===== src/rtl/painel_scroll_ctrl.sv =====
// Scroll sequencer for the 16-bit panel line registers: loads the preset, then
// issues one shift code every DIVsel+1 clocks, with pause, stop and loop control.
module painel_scroll_ctrl #(
    parameter int DIV0 = 50000000,
    parameter int DIV1 = 25000000,
    parameter int DIV2 = 12500000,
    parameter int DIV3 = 6250000
) (
    input  logic       CLK,
    input  logic       RST,
    input  logic       start,
    input  logic       stop,
    input  logic       pause,
    input  logic       dir,
    input  logic [1:0] speed,
    input  logic       loop,
    output logic       ch1,
    output logic       ch0,
    output logic       busy,
    output logic       done,
    output logic [3:0] pos
);

    typedef enum logic [2:0] {
        IDLE,
        LOAD,
        WAIT,
        SHIFT,
        PAUSED,
        DONE
    } state_t;

    state_t      state;
    logic [31:0] tick;
    logic [31:0] limit;
    logic        dirlat;
    logic        looplat;
    logic [1:0]  speedlat;
    logic [1:0]  shiftcode;

    // Terminal count of the wait phase, chosen by the speed latched at LOAD.
    always_comb begin
        limit = 32'(DIV0 - 1);
        case (speedlat)
            2'd0: limit = 32'(DIV0 - 1);
            2'd1: limit = 32'(DIV1 - 1);
            2'd2: limit = 32'(DIV2 - 1);
            2'd3: limit = 32'(DIV3 - 1);
            default: limit = 32'(DIV0 - 1);
        endcase
    end

    assign shiftcode = dirlat ? 2'b01 : 2'b10;

    // Single state machine; every output is registered alongside the state.
    always_ff @(posedge CLK) begin
        if (RST) begin
            state      <= IDLE;
            tick       <= '0;
            dirlat     <= 1'b0;
            looplat    <= 1'b0;
            speedlat   <= 2'd0;
            {ch1, ch0} <= 2'b00;
            busy       <= 1'b0;
            done       <= 1'b0;
            pos        <= 4'd0;
        end else begin
            {ch1, ch0} <= 2'b00;
            done       <= 1'b0;
            case (state)
                IDLE: begin
                    busy <= 1'b0;
                    if (start && !stop) begin
                        state      <= LOAD;
                        {ch1, ch0} <= 2'b11;
                        busy       <= 1'b1;
                        pos        <= 4'd0;
                        tick       <= '0;
                        dirlat     <= dir;
                        looplat    <= loop;
                        speedlat   <= speed;
                    end
                end
                LOAD: begin
                    if (stop) begin
                        state <= IDLE;
                        busy  <= 1'b0;
                    end else begin
                        state <= WAIT;
                    end
                end
                WAIT: begin
                    if (stop) begin
                        state <= IDLE;
                        busy  <= 1'b0;
                    end else if (pause) begin
                        state <= PAUSED;
                    end else if (tick == limit) begin
                        tick       <= '0;
                        state      <= SHIFT;
                        {ch1, ch0} <= shiftcode;
                        pos        <= pos + 4'd1;
                    end else begin
                        tick <= tick + 32'd1;
                    end
                end
                // The release cycle counts like a wait cycle, so a pause held
                // for N clocks delays the next shift by exactly N clocks.
                PAUSED: begin
                    if (stop) begin
                        state <= IDLE;
                        busy  <= 1'b0;
                    end else if (!pause) begin
                        if (tick == limit) begin
                            tick       <= '0;
                            state      <= SHIFT;
                            {ch1, ch0} <= shiftcode;
                            pos        <= pos + 4'd1;
                        end else begin
                            tick  <= tick + 32'd1;
                            state <= WAIT;
                        end
                    end
                end
                SHIFT: begin
                    if (stop) begin
                        state <= IDLE;
                        busy  <= 1'b0;
                    end else if (pos == 4'd0 && !looplat) begin
                        state <= DONE;
                        done  <= 1'b1;
                    end else begin
                        state <= WAIT;
                    end
                end
                DONE: begin
                    state <= IDLE;
                    busy  <= 1'b0;
                end
                default: begin
                    state <= IDLE;
                    busy  <= 1'b0;
                end
            endcase
        end
    end

endmodule


===== config.mk =====
export PLATFORM = asap7
export DESIGN_NAME = painel_scroll_ctrl
export DESIGN_NICKNAME = d
export VERILOG_FILES = /design/src/rtl/painel_scroll_ctrl.sv
export SDC_FILE = /design/constraint.sdc
export NUM_CORES = 1
export LEC_CHECK = 0
export BUFFER_PORTS_ARGS = -buffer_cell BUFx2_ASAP7_75t_R
export CORE_MARGIN = 0.75
export CORE_UTILIZATION = 50
export CORNER = TC
export DETAILED_ROUTE_END_ITERATION = 16
export GPL_TIMING_DRIVEN = 0
export PLACE_DENSITY = 0.69
export SLEW_MARGIN = 0
export SYNTH_ARGS = -nofsm -noshare
export SYNTH_HDL_FRONTEND = slang
export SYNTH_SLANG_ARGS = --single-unit

===== constraint.sdc =====
# times in ps, capacitances in fF
create_clock -name CLK -period 469 [get_ports CLK]
set_input_delay 0 -clock CLK [delete_from_list [all_inputs] [get_ports CLK]]
set_output_delay 0 -clock CLK [all_outputs]
set_load 1 [all_outputs]

=== Word level (Yosys, flattened, before mapping) ===
Cells that the tools add are included.

* Add/sub/neg operators: 2
* Equal/unequal tests: 15
* Mux-type cells: 35
* Bitwise gates (word level): 1
* Reductions and logical operators: 15

{| class="wikitable"
|+ Operators by type and width
! cell !! number
|-
| 2-to-1 mux 32 bit || 4
|-
| one-hot mux 32 bit (4 select lines) || 1
|-
| one-hot mux 32 bit (2 select lines) || 1
|-
| adder 32 x 1 -> 32 bit, second input constant || 1
|-
| == test 32 bit || 1
|-
| 2-to-1 mux 3 bit || 8
|-
| 2-to-1 mux 4 bit || 4
|-
| one-hot mux 3 bit (5 select lines) || 1
|-
| 2-to-1 mux 1 bit || 10
|-
| one-hot mux 4 bit (2 select lines) || 1
|-
| == test 3 x 2 -> 1 bit, second input constant || 2
|-
| inequality test 2 bit, second input constant || 3
|-
| one-hot mux 1 bit (2 select lines) || 3
|-
| AND reduction 5 bit || 1
|-
| adder 4 x 1 -> 4 bit, second input constant || 1
|-
| == test 2 bit, second input constant || 2
|-
| logical NOT 4 bit || 1
|-
| 2-to-1 mux 2 bit || 2
|-
| inequality test 2 x 1 -> 1 bit, second input constant || 2
|-
| inequality test 4 bit, second input constant || 1
|-
| AND reduction 4 bit || 1
|-
| OR reduction 4 bit || 1
|-
| == test 3 x 1 -> 1 bit, second input constant || 1
|-
| == test 3 bit, second input constant || 1
|-
| other kinds (12) || 14
|}

* Bits in registers: 47
* Input port bits: 9
* Output and inout port bits: 8
* Word-level logic and storage cells: 78

=== Longest topological paths before layout ===
Gate-level depths: netlist of the first run.

* Word-level depth: 7
* Depth in mapped cells: 8
* Gate-level depth less buffers: 6

=== Worst setup path before layout of the first run ===
OpenSTA, ideal clock, no wires.

* Path type: register to register
* Start: register tick[19]
* End: register tick[31]
* Data arrival time: 319.2 ps
* Data required time: 448.7 ps
* Slack: 129.5 ps
* Stages on the path, launching flop included: 7
* Clock period less this slack: 339.5 ps
* Path through: DFFHQNx1 -> OR5x1 -> OR3x1 -> OR5x1 -> OR3x1 -> OAI21x1 -> AND3x2

* Cells in the longest elaborated chain, start to end: 5
* Elaborated cells on any way between the ends: 6
* Those cells by class: add/sub (1); eq/ne (1); mux (4)

{| class="wikitable"
|+ Ends and longest elaborated chain
! what !! line !! RTL
|-
| start: declaration || 34 || <nowiki>logic [31:0] tick;</nowiki>
|-
| start signal: assignment || 104 || <nowiki>tick <= tick + 32'd1;</nowiki>
|-
| start signal: assignment || 120 || <nowiki>tick <= tick + 32'd1;</nowiki>
|-
| adder 32 x 1 -> 32 bit or == test 32 bit (tied branches) || n/a ||
|-
| 2-to-1 mux 32 bit * || 98, 114 ||
|-
| 2-to-1 mux 32 bit * || 113 || <nowiki>end else if (!pause) begin</nowiki>
|-
| 2-to-1 mux 32 bit * || 93 || <nowiki>if (stop) begin</nowiki>
|-
| one-hot mux 32 bit (2 select lines) * || 70 || <nowiki>case (state)</nowiki>
|}

Every way passes the cells marked *; elsewhere a longest branch is shown, timed or not. The select of a mux whose other input is x is not followed.
A chain may end at the register's enable or synchronous reset.

=== Worst setup path after layout of the first run ===
* Start: register tick[21]
* End: register tick[31]

Same word-level chain as after synthesis.

==> results of run 1 <==
## worst max-delay path, cell delays in order (launching register included)
cell and delay, ps:
DFFHQNx1 80, OR5x1 67, OR3x1 47, OR5x1 64, OR3x1 46, OAI21x1 18, AND3x2 29
## power by group through the flow
stage                     clock network (W)  logic [W]  registers, W
final                             0.0000795  0.0000260      0.000121
after floorplan                           0  0.0000190      0.000126
after global routing              0.0000834  0.0000273      0.000121
after CTS                         0.0000796  0.0000254      0.000121
after detailed placement                  0  0.0000231      0.000126
after global placement                    0  0.0000231      0.000126
## final timing paths
kind / startpoint / slack (ps) / cells after the start / end
max: tick[21] / 109 / 6 / tick[31]
min: dir / 4 / 4 / dirlat
max reg2reg: tick[21] / 109 / 6 / tick[31]
min reg2reg: tick[2] / 67 / 2 / tick[2]
## flip-flops by register name, indices dropped and copies added (netlist names)
signal    cells
busy          1
ch0           1
ch1           1
dirlat        1
done          1
looplat       1
pos           4
speedlat      2
state         3
tick         32
## layout make-up
cell class / count / area, um2
tap: 66 / 1.92
sequential: 47 / 13.7
inverter: 26 / 1.14
fill: 444 / 33.8
multi-input combinational: 242 / 24.8
clock buffer: 8 / 1.04
buffer: 20 / 1.50
timing repair buffer: 33 / 2.41
## cells by family (layout without fill, tap and decap cells)
logic type	after synthesis	count (layout)
XOR/XNOR	7	7
AO/OA/AOI/OAI	70	70
buffers and inverters	46	87
flip-flops	47	47
AND/OR/NAND/NOR	165	165
## what timing repair did
action,in CTS,in global routing
setup endpoints to repair,0,0
endpoints found under the hold margin,11,3
hold buffers,15,3
setup buffers,0,0
## routing by layer
layer | track usage [%] | vias to the layer above | share of wire [%]
M7 | 0 | - | 0
M6 | 0 | 0 | 0
M5 | 1.45 | 0 | 1.4
M4 | 1.94 | 18 | 5.1
M3 | 17.9 | 125 | 49
M2 | 21.1 | 1754 | 44
M1 | - | 1282 | -
## metrics by stage
stage / area, um2 / power (W) / util, % / instances / worst slack (ps)
floorplan: 41.2 / 0.000145 / - / 335 / 129
global placement: 44.2 / 0.000149 / 55.0 / 416 / 114
detailed placement: 44.2 / 0.000149 / 55.0 / 416 / 111
CTS: 46.3 / 0.000226 / 57.6 / 439 / 111
global route: 46.5 / 0.000232 / 57.9 / 442 / 99.7
finish: 46.5 / 0.000226 / 57.9 / 442 / 109
## cell usage in the layout, fill, tap and decap left out, types with 12 or more instances in the layout
| master | instances |
|---|---|
| DFFHQNx1 | 47 |
| OAI21x1 | 26 |
| NAND2x1 | 17 |
| OR2x2 | 21 |
| BUFx2 | 55 |
| INVx1 | 26 |
| AND2x2 | 15 |
| OA211x2 | 18 |
| OR3x1 | 33 |
| AND3x1 | 35 |
| OR5x1 | 12 |
| NOR2x1 | 13 |
==> results.md, run 1 <==
- Status: complete, no violations
- Root buffer cell: BUFx2
- Worst Skew: 7.04 ps
- Gr ovfl total: 0
- Clock latency on the worst-skew pair: 58 ps
- Post-synthesis adder-cell area fraction: 0%
- Vias in the first global route: 2934
- Clock sinks: 47
- Slew at the pin with the worst max-slew slack: 79.1 ps
- Net Sw Frac: 24.3%
- Post-synthesis xor/xnor area fraction: 2.73%
- Maximum clock path buffer count: 2
- Initial core utilization: 51.2%
- Final hold violations: 0
- CTS Buf Count: 5
- Chip width: 10.6 um
- Area Growth Syn to Fin: 13.0%
- Top post-synthesis cells by count: DFFHQNx1 (47), AND3x1 (35), OR3x1 (33)
- PD cells: 4860 mW/mm2
- Max Freq: 2780 MHz
- Drt drc: 0
- Max-slew headroom: 75.3%
- WL M3: 379 um
- Top cell type's share of synthesized area: 33.3%
- Largest family of logic cells by synthesized area: simple AND/OR/NAND/NOR gates
- Complex-gate fraction of the synthesized area: 20.6%
- Ports: 17
- Top cells by area, synth: DFFHQNx1 (33%), AND3x1 (7.4%), OAI21x1 (7.4%)
- Power share of the clock group: 35.1%
- FF+latch count, synth: 47
- Fin. max-slew vios: 0
- Drt wl/cell: 1.74 um
- Worst vdd ir: 1.72 mV
- Crit path kind: reg -> reg
- Yosys cell types: 32
- Vias: 3179
- Register area share after synthesis: 33.3%
- RSZ-0062 raised after global routing: no
- Detail Route Antenna Nets: 0
- Yosys warnings: 1
- Setup TNS: 0 ps
- Part of the cycle the worst path needs: 76.7%
- Switching pwr: 0.0000549 W
- Fin nets: 384
- Ys async rst share: 0%
- Syn Nets: 344
- CTS tree: done
- Post-CTS resize count: 0
- H-tree depth: 2
- Flop pwr share: 53.4%
- HP Class: in -> reg
- Initial DRT Pass Iterations: 4
- IO Port Bufs: 15
- Share of layout cells above drive strength 1: 35.9%
- Max-cap violation count: 0
- Ys flop type: DFFHQNx1
- Number of cell rows: 33
- Die area: 112 um2
- Logic pwr share: 11.5%
- Element type at the critical path end: register
- Internal power: 0.000171 W
- DP HPWL: 576 um
- Avg Cell Area, Syn: 0.123 um2
- 1st-iter DRT viols: 72
- Routed wire length: 771 um
- Post-Syn Area: 41.2 um2
- Clock-pin slew on the worst setup and hold paths: 45 ps
- Crit path time final: 360 ps
- Setup violators final: 0
- # diodes: 0
- Routed M2 length: 340 um
- Worst Hold Slack: 3.57 ps
- Post-Syn Instances: 335
- Req. time, crit path: 519 ps
- Wire length on M4: 39 um
- Largest net degree at the start of global routing: 15
- Drt via density: 7.19
- Crit path max fanout: 5
- GRT Total Usage: 8.78%
- Final estimated routing congestion in global placement: 0.581
- Pleak: 42.9 nW
- Core area: 80.4 um2
- Crit path launch type: register
- Vert. Die Dim: 10.6 um
- Global-route wire length before repair: 1290 um
- Top-count cell post-synth: DFFHQNx1
- Simple-gate share of the synthesized area: 36.9%
- Cell taking the most area after synthesis: DFFHQNx1
- Worst path arrival time: 410 ps
(Power assumes the default switching activity.)
==> inputs of run 2 (changes only) <==
==> constraint.sdc (replaced) <==
# times in ps, capacitances in fF
create_clock -name CLK -period 350 [get_ports CLK]
set_input_delay 0 -clock CLK [delete_from_list [all_inputs] [get_ports CLK]]
set_output_delay 0 -clock CLK [all_outputs]
set_load 1 [all_outputs]
==> results.md, run 2 (same netlist as run 1, synthesis figures left out) <==
- Crit-path leading delay family: simple AND/OR/NAND/NOR gates (unchanged)
- Crit path max-delay cell type: DFFHQNx2 (was DFFHQNx1)
- Finished Core Util: 58.9% (was 57.9%)
- Die area: 112 um2 (unchanged)
- Crit path launch type: register (unchanged)
- GRT Total Usage: 8.90% (was 8.78%)
- Largest net degree at the start of global routing: 15 (unchanged)
- Internal power: 0.000229 W (was 0.000171 W)
- Initial DRT Pass Iterations: 4 (unchanged)
- Worst flop-to-flop path endpoint: tick[29] (was tick[31])
- Ports: 17 (unchanged)
- Routed wire length: 786 um (was 771 um)
- Max reg flops: 32 (unchanged)
- Commonest non-fill, non-tap cell in the layout: BUFx2 (unchanged)
- RSZ-0062 raised after global routing: no (unchanged)
- Drt wl/cell: 1.75 um (was 1.74 um)
- Detail Route Antenna Nets: 0 (unchanged)
- Cell Count, Final, Fillers Out: 449 (was 442)
- Fill count: 439 (was 444)
- Final estimated routing congestion in global placement: 0.581 (unchanged)
- DP Worst Slack: -7.74 ps (was 111 ps)
- Worst Skew: 7.31 ps (was 7.04 ps)
- Req. time, crit path: 395 ps (was 519 ps)
- Fin nets: 391 (was 384)
- Worst path arrival time: 388 ps (was 410 ps)
- Part of the cycle the worst path needs: 98.0% (was 76.7%)
- Crit path time final: 343 ps (was 360 ps)
- 1st-iter DRT viols: 92 (was 72)
- Reg2reg start: tick[8] (was tick[21])
- Clock-pin slew on the worst setup and hold paths: 46 ps (was 45 ps)
- # diodes: 0 (unchanged)
- Vias: 3199 (was 3179)
- IO Port Bufs: 15 (unchanged)
- CTS tree: done (unchanged)
- Pleak: 44.9 nW (was 42.9 nW)
- Switching pwr: 0.0000732 W (was 0.0000549 W)
- DP HPWL: 576 um (unchanged)
- Worst Hold Slack: 4.30 ps (was 3.57 ps)
- Setup violators final: 0 (unchanged)
- Max Freq: 2920 MHz (was 2780 MHz)
- Wire length on M4: 42 um (was 39 um)
- Drt via density: 7.12 (was 7.19)
- Worst vdd ir: 2.31 mV (was 1.72 mV)
- Power share of the clock group: 35.1% (about the same)
- Drt drc: 0 (unchanged)
- R2R Setup Slk: 7 ps (was 109 ps)
- Root buffer cell: BUFx2 (unchanged)
- Worst path max stage delay: 84 ps (was 80 ps)
- Max-slew headroom: 75.0% (was 75.3%)
- Global-route wire length before repair: 1300 um (was 1290 um)
- Area Growth Syn to Fin: 14.9% (was 13.0%)
- Crit path max fanout: 10 (was 5)
- Largest Register: tick (unchanged)
- Max-cap violation count: 0 (unchanged)
- Core area: 80.4 um2 (unchanged)
- R2R depth: 7 (was 6)
- Chip width: 10.6 um (unchanged)
- H-tree depth: 2 (unchanged)
- Net Sw Frac: 24.2% (was 24.3%)
- Share of layout cells above drive strength 1: 38.4% (was 35.9%)
- Fin. max-slew vios: 0 (unchanged)
- Crit path kind: reg -> reg (unchanged)
- Vert. Die Dim: 10.6 um (unchanged)
- Worst path depth: 7 (was 6)
- Initial core utilization: 51.2% (unchanged)
- Status: complete, no violations (unchanged)
- Worst Path Buf+Inv: 1 (was 0)
- Multi-input logic area: 24.8 um2 (about the same)
- Routed M2 length: 345 um (was 340 um)
- WL M3: 386 um (was 379 um)
- Slew at the pin with the worst max-slew slack: 80.1 ps (was 79.1 ps)
- Critical path launch point: tick[8] (was tick[21])
- Flop pwr share: 53.4% (about the same)
- HP Class: in -> reg (unchanged)
- Slack of the critical path: 7.07 ps (was 109 ps)
- Final hold violations: 0 (unchanged)
- Most used cell, CP: OR2x2
- Worst Setup EP: tick[29] (was tick[31])
- Maximum clock path buffer count: 2 (unchanged)
- Gr ovfl total: 0 (unchanged)
- Biggest regs: tick (32), pos (4), state (3) (unchanged)
- Clock sinks: 47 (unchanged)
- FF/Latch Area: 13.7 um2 (about the same)
- Clock latency on the worst-skew pair: 58 ps (about the same)
- CTS Buf Count: 5 (unchanged)
- Cells after DPL: 416 (unchanged)
- Setup TNS: 0 ps (unchanged)
- Most frequent cells in the layout: BUFx2 (55), DFFHQNx1 (45), AND3x1 (35) (was BUFx2 (55), DFFHQNx1 (47), AND3x1 (35))
- Number of cell rows: 33 (unchanged)
- Logic pwr share: 11.5% (about the same)
- Crit path cell chain: OR2x2 -> OR3x1 -> OR2x2 -> OR4x1 -> BUFx4f -> OAI21x1 -> AND3x1 (was OR5x1 -> OR3x1 -> OR5x1 -> OR3x1 -> OAI21x1 -> AND3x2)
- PD cells: 6400 mW/mm2 (was 4860 mW/mm2)
- Vias in the first global route: 2952 (was 2934)
- Element type at the critical path end: register (unchanged)
## run 2: worst reg2reg max path: stages, from the launching register on
cell	delay, ps
DFFHQNx2	84
OR2x2	37
OR3x1	47
OR2x2	35
OR4x1	51
BUFx4f	34
OAI21x1	18
AND3x1	25
## run 2: per-layer routing
| layer | vias up | part of all wire [%] | global-route usage, % |
|---|---|---|---|
| M5 | 0 | 1.5 | 1.45 |
| M3 | 115 | 49 | 18.3 |
| M1 | 1296 | - | - |
| M6 | 0 | 0 | 0 |
| M4 | 19 | 5.3 | 1.94 |
| M2 | 1769 | 44 | 21.3 |
| M7 | - | 0 | 0 |
## run 2: area by class of cell
cell class / instances / share of cell area (%)
plain buffers: 20 / 3.36
clock buffers: 8 / 2.19
inverters: 26 / 2.44
multi-input cells: 242 / 52.5
flip-flops and latches: 47 / 29.0
well taps: 66 / 4.07
repair buffers: 40 / 6.38
## run 2: worst min-delay path by stage
stage | from | to | slack, ps | depth (start not counted)
floorplan | dir | dirlat | 19 | 1
global placement | speed[0] | speedlat[0] | 36 | 2
detailed placement | speed[0] | speedlat[0] | 36 | 2
CTS | speed[0] | speedlat[0] | 0.4 | 4
global route | dir | dirlat | 0.9 | 4
finish | dir | dirlat | 4 | 4
## run 2: power by group through the flow
stage	Sequential (W)	Clock (W)	Combinational, W
4_1_cts	0.000162	0.000107	0.0000340
3_5_place_dp	0.000169	0	0.0000310
5_1_grt	0.000162	0.000112	0.0000366
2_1_floorplan	0.000169	0	0.0000254
3_3_place_gp	0.000169	0	0.0000309
6_report	0.000162	0.000106	0.0000347
## run 2: metrics by stage
step / power [W] / cell area [um2]
floorplan: 0.000194 / 41.2
global placement: 0.000200 / 44.2
detailed placement: 0.000200 / 44.2
CTS: 0.000302 / 46.8
global route: 0.000310 / 47.3
finish: 0.000303 / 47.3
## run 2: repair_timing
action,4_1_cts,5_1_grt
endpoints found under the hold margin,11,3
setup buffers,5,2
endpoints found under the setup margin,2,12
resized for setup,1,7
pin swaps,0,3
hold buffers,15,3
==> inputs of run 3 (changes only) <==
--- a/config.mk
+++ b/config.mk
@@ -12,6 +12,7 @@
 export DETAILED_ROUTE_END_ITERATION = 16
 export GPL_TIMING_DRIVEN = 0
 export PLACE_DENSITY = 0.69
+export REMOVE_ABC_BUFFERS = 1
 export SLEW_MARGIN = 0
 export SYNTH_ARGS = -nofsm -noshare
 export SYNTH_HDL_FRONTEND = slang
==> results.md, run 3 (same netlist as run 1, synthesis figures left out) <==
- Drt wl/cell: 1.86 um (was 1.75 um)
- Die area: 112 um2 (unchanged)
- Global-route wire length before repair: 1290 um (was 1300 um)
- Reg2reg start: state[1] (was tick[8])
- Root buffer cell: BUFx2 (unchanged)
- 1st-iter DRT viols: 60 (was 92)
- Gr ovfl total: 0 (unchanged)
- Number of cell rows: 33 (unchanged)
- Hold path startpoint: loop (was dir)
- Wire length on M4: 61 um (was 42 um)
- Maximum clock path buffer count: 2 (unchanged)
- Routed M2 length: 324 um (was 345 um)
- Max-slew headroom: 74.2% (was 75.0%)
- Ports: 17 (unchanged)
- Worst path depth: 6 (was 7)
- Final estimated routing congestion in global placement: 0.562 (was 0.581)
- Total power: 0.000275 W (was 0.000303 W)
- Largest net degree at the start of global routing: 16 (was 15)
- Worst path arrival time: 397 ps (was 388 ps)
- Vias: 3195 (was 3199)
- Largest Register: tick (unchanged)
- Clock-pin slew on the worst setup and hold paths: 43 ps (was 46 ps)
- Max reg flops: 32 (unchanged)
- Initial DRT Pass Iterations: 4 (unchanged)
- HP Class: in -> reg (unchanged)
- Most frequent cells in the layout: DFFHQNx1 (43), BUFx2 (40), AND3x1 (35) (was BUFx2 (55), DFFHQNx1 (45), AND3x1 (35))
- Setup TNS: 0 ps (unchanged)
- Fill count: 427 (was 439)
- Cell Count, Final, Fillers Out: 437 (was 449)
- Slew at the pin with the worst max-slew slack: 82.5 ps (was 80.1 ps)
- Max-cap violation count: 0 (unchanged)
- Detail Route Antenna Nets: 0 (unchanged)
- Crit path launch type: register (unchanged)
- GR peak layer: M2 (unchanged)
- Crit path max fanout: 15 (was 10)
- Pleak: 43.0 nW (was 44.9 nW)
- Max Freq: 2940 MHz (was 2920 MHz)
- Chip width: 10.6 um (unchanged)
- Commonest non-fill, non-tap cell in the layout: DFFHQNx1 (was BUFx2)
- Fin area: 46.2 um2 (was 47.3 um2)
- M3 Use GR: 18.7% (was 18.3%)
- PD cells: 5950 mW/mm2 (was 6400 mW/mm2)
- Crit path max-delay cell type: DFFHQNx2 (unchanged)
- IO Port Bufs: 16 (was 15)
- Part of the cycle the worst path needs: 97.2% (was 98.0%)
- FF/Latch Area: 13.8 um2 (was 13.7 um2)
- Worst Path Buf+Inv: 0 (was 1)
- Drt drc: 0 (unchanged)
- # diodes: 0 (unchanged)
- Drt via density: 7.31 (was 7.12)
- Final hold violations: 0 (unchanged)
- CTS Buf Count: 5 (unchanged)
- Clock sinks: 47 (unchanged)
- CTS tree: done (unchanged)
- Routed wire length: 812 um (was 786 um)
- Area Growth Syn to Fin: 12.2% (was 14.9%)
- Initial core utilization: 51.2% (unchanged)
- Vias in the first global route: 2852 (was 2952)
- DP HPWL: 540 um (was 576 um)
- Setup violators final: 0 (unchanged)
- R2R depth: 6 (was 7)
- GRT Total Usage: 9.02% (was 8.90%)
- Fin. max-slew vios: 0 (unchanged)
- Crit path time final: 340 ps (was 343 ps)
- Most used cell, CP: OA211x2 (was OR2x2)
- Cells after DPL: 397 (was 416)
- Worst path max stage delay: 79 ps (was 84 ps)
- H-tree depth: 2 (unchanged)
- Worst Skew: 6.52 ps (was 7.31 ps)
- Status: complete, no violations (unchanged)
- Fin nets: 379 (was 391)
- Clock latency on the worst-skew pair: 58 ps (about the same)
- RSZ-0062 raised after global routing: no (unchanged)
- Grt M4 use: 2.08% (was 1.94%)
- Worst vdd ir: 2.03 mV (was 2.31 mV)
- Post-DP Area: 42.7 um2 (was 44.2 um2)
- WL M3: 417 um (was 386 um)
- Worst Hold Slack: 3.07 ps (was 4.30 ps)
- Crit path cell chain: NAND2x1 -> OA211x2 -> OR3x2 -> OR4x1 -> OA211x2 -> AND2x2 (was OR2x2 -> OR3x1 -> OR2x2 -> OR4x1 -> BUFx4f -> OAI21x1 -> AND3x1)
- Critical path launch point: state[1] (was tick[8])
- M2 Use GR: 21.1% (was 21.3%)
- Hold Path Stages: 4 (unchanged)
- Share of layout cells above drive strength 1: 36.9% (was 38.4%)
- Multi-input logic area: 25.1 um2 (was 24.8 um2)
- Vert. Die Dim: 10.6 um (unchanged)
- Core area: 80.4 um2 (unchanged)
- Crit path kind: reg -> reg (unchanged)
- Biggest regs: tick (32), pos (4), state (3) (unchanged)
- Req. time, crit path: 407 ps (was 395 ps)
- Element type at the critical path end: register (unchanged)
- Crit-path leading delay family: simple AND/OR/NAND/NOR gates (unchanged)
run 3: changes by cell type in the layout (fill, tap and decap cells not counted), sizes merged:
cell,delta
OA211,+1
BUF,-14
OR4,+1
run 3: worst reg2reg max path: cells and delay by family (launching register included):
kind	cells	stage delay, ps
DFF	1	79
and+or+nand+nor	4	166
AOI/OAI and AO/OA	2	96
run 3: stage by stage:
step	worst slack, ps	util (%)
2_1_floorplan	10.2	-
3_3_place_gp	-33.0	53.2
3_5_place_dp	-34.2	53.2
4_1_cts	4.04	56.2
5_1_grt	0.366	57.5
6_report	9.96	57.5
run 3: final timing paths:
path | end | slack (ps)
hold reg to reg | tick[3] | 68
hold / removal | looplat | 3
setup / recovery | tick[17] | 10
setup reg to reg | tick[17] | 10
run 3: timing repair:
item	4_1_cts	5_1_grt
gates resized for setup	6	2
hold buffers	15	3
gates cloned	1	1
hold endpoints to repair	10	3
setup endpoints to repair	28	23
pin swaps	0	4
setup buffers	5	7
run 3: area by class of cell:
cell class                      instances  area share, %
Multi-Input combinational cell        244           54.3
Sequential cell                        47           29.8
Timing Repair Buffer                   46           7.77
Tap cell                               66           4.17
Inverter                               26           2.46
Clock buffer                            8           1.45
run 3: per-layer routing:
layer	part of all wire (%)	up-vias
M1	-	1278
M2	40	1757
M3	51	150
M4	7.5	10
M5	0.99	0
M6	0	0
M7	0	-
run 3: power breakdown:
group          total (W)  switching [W]  internal, W  leakage, nW
registers       0.000164     0.00000354     0.000161         10.5
logic          0.0000314      0.0000166    0.0000148         31.8
clock network  0.0000793      0.0000515    0.0000277        0.682
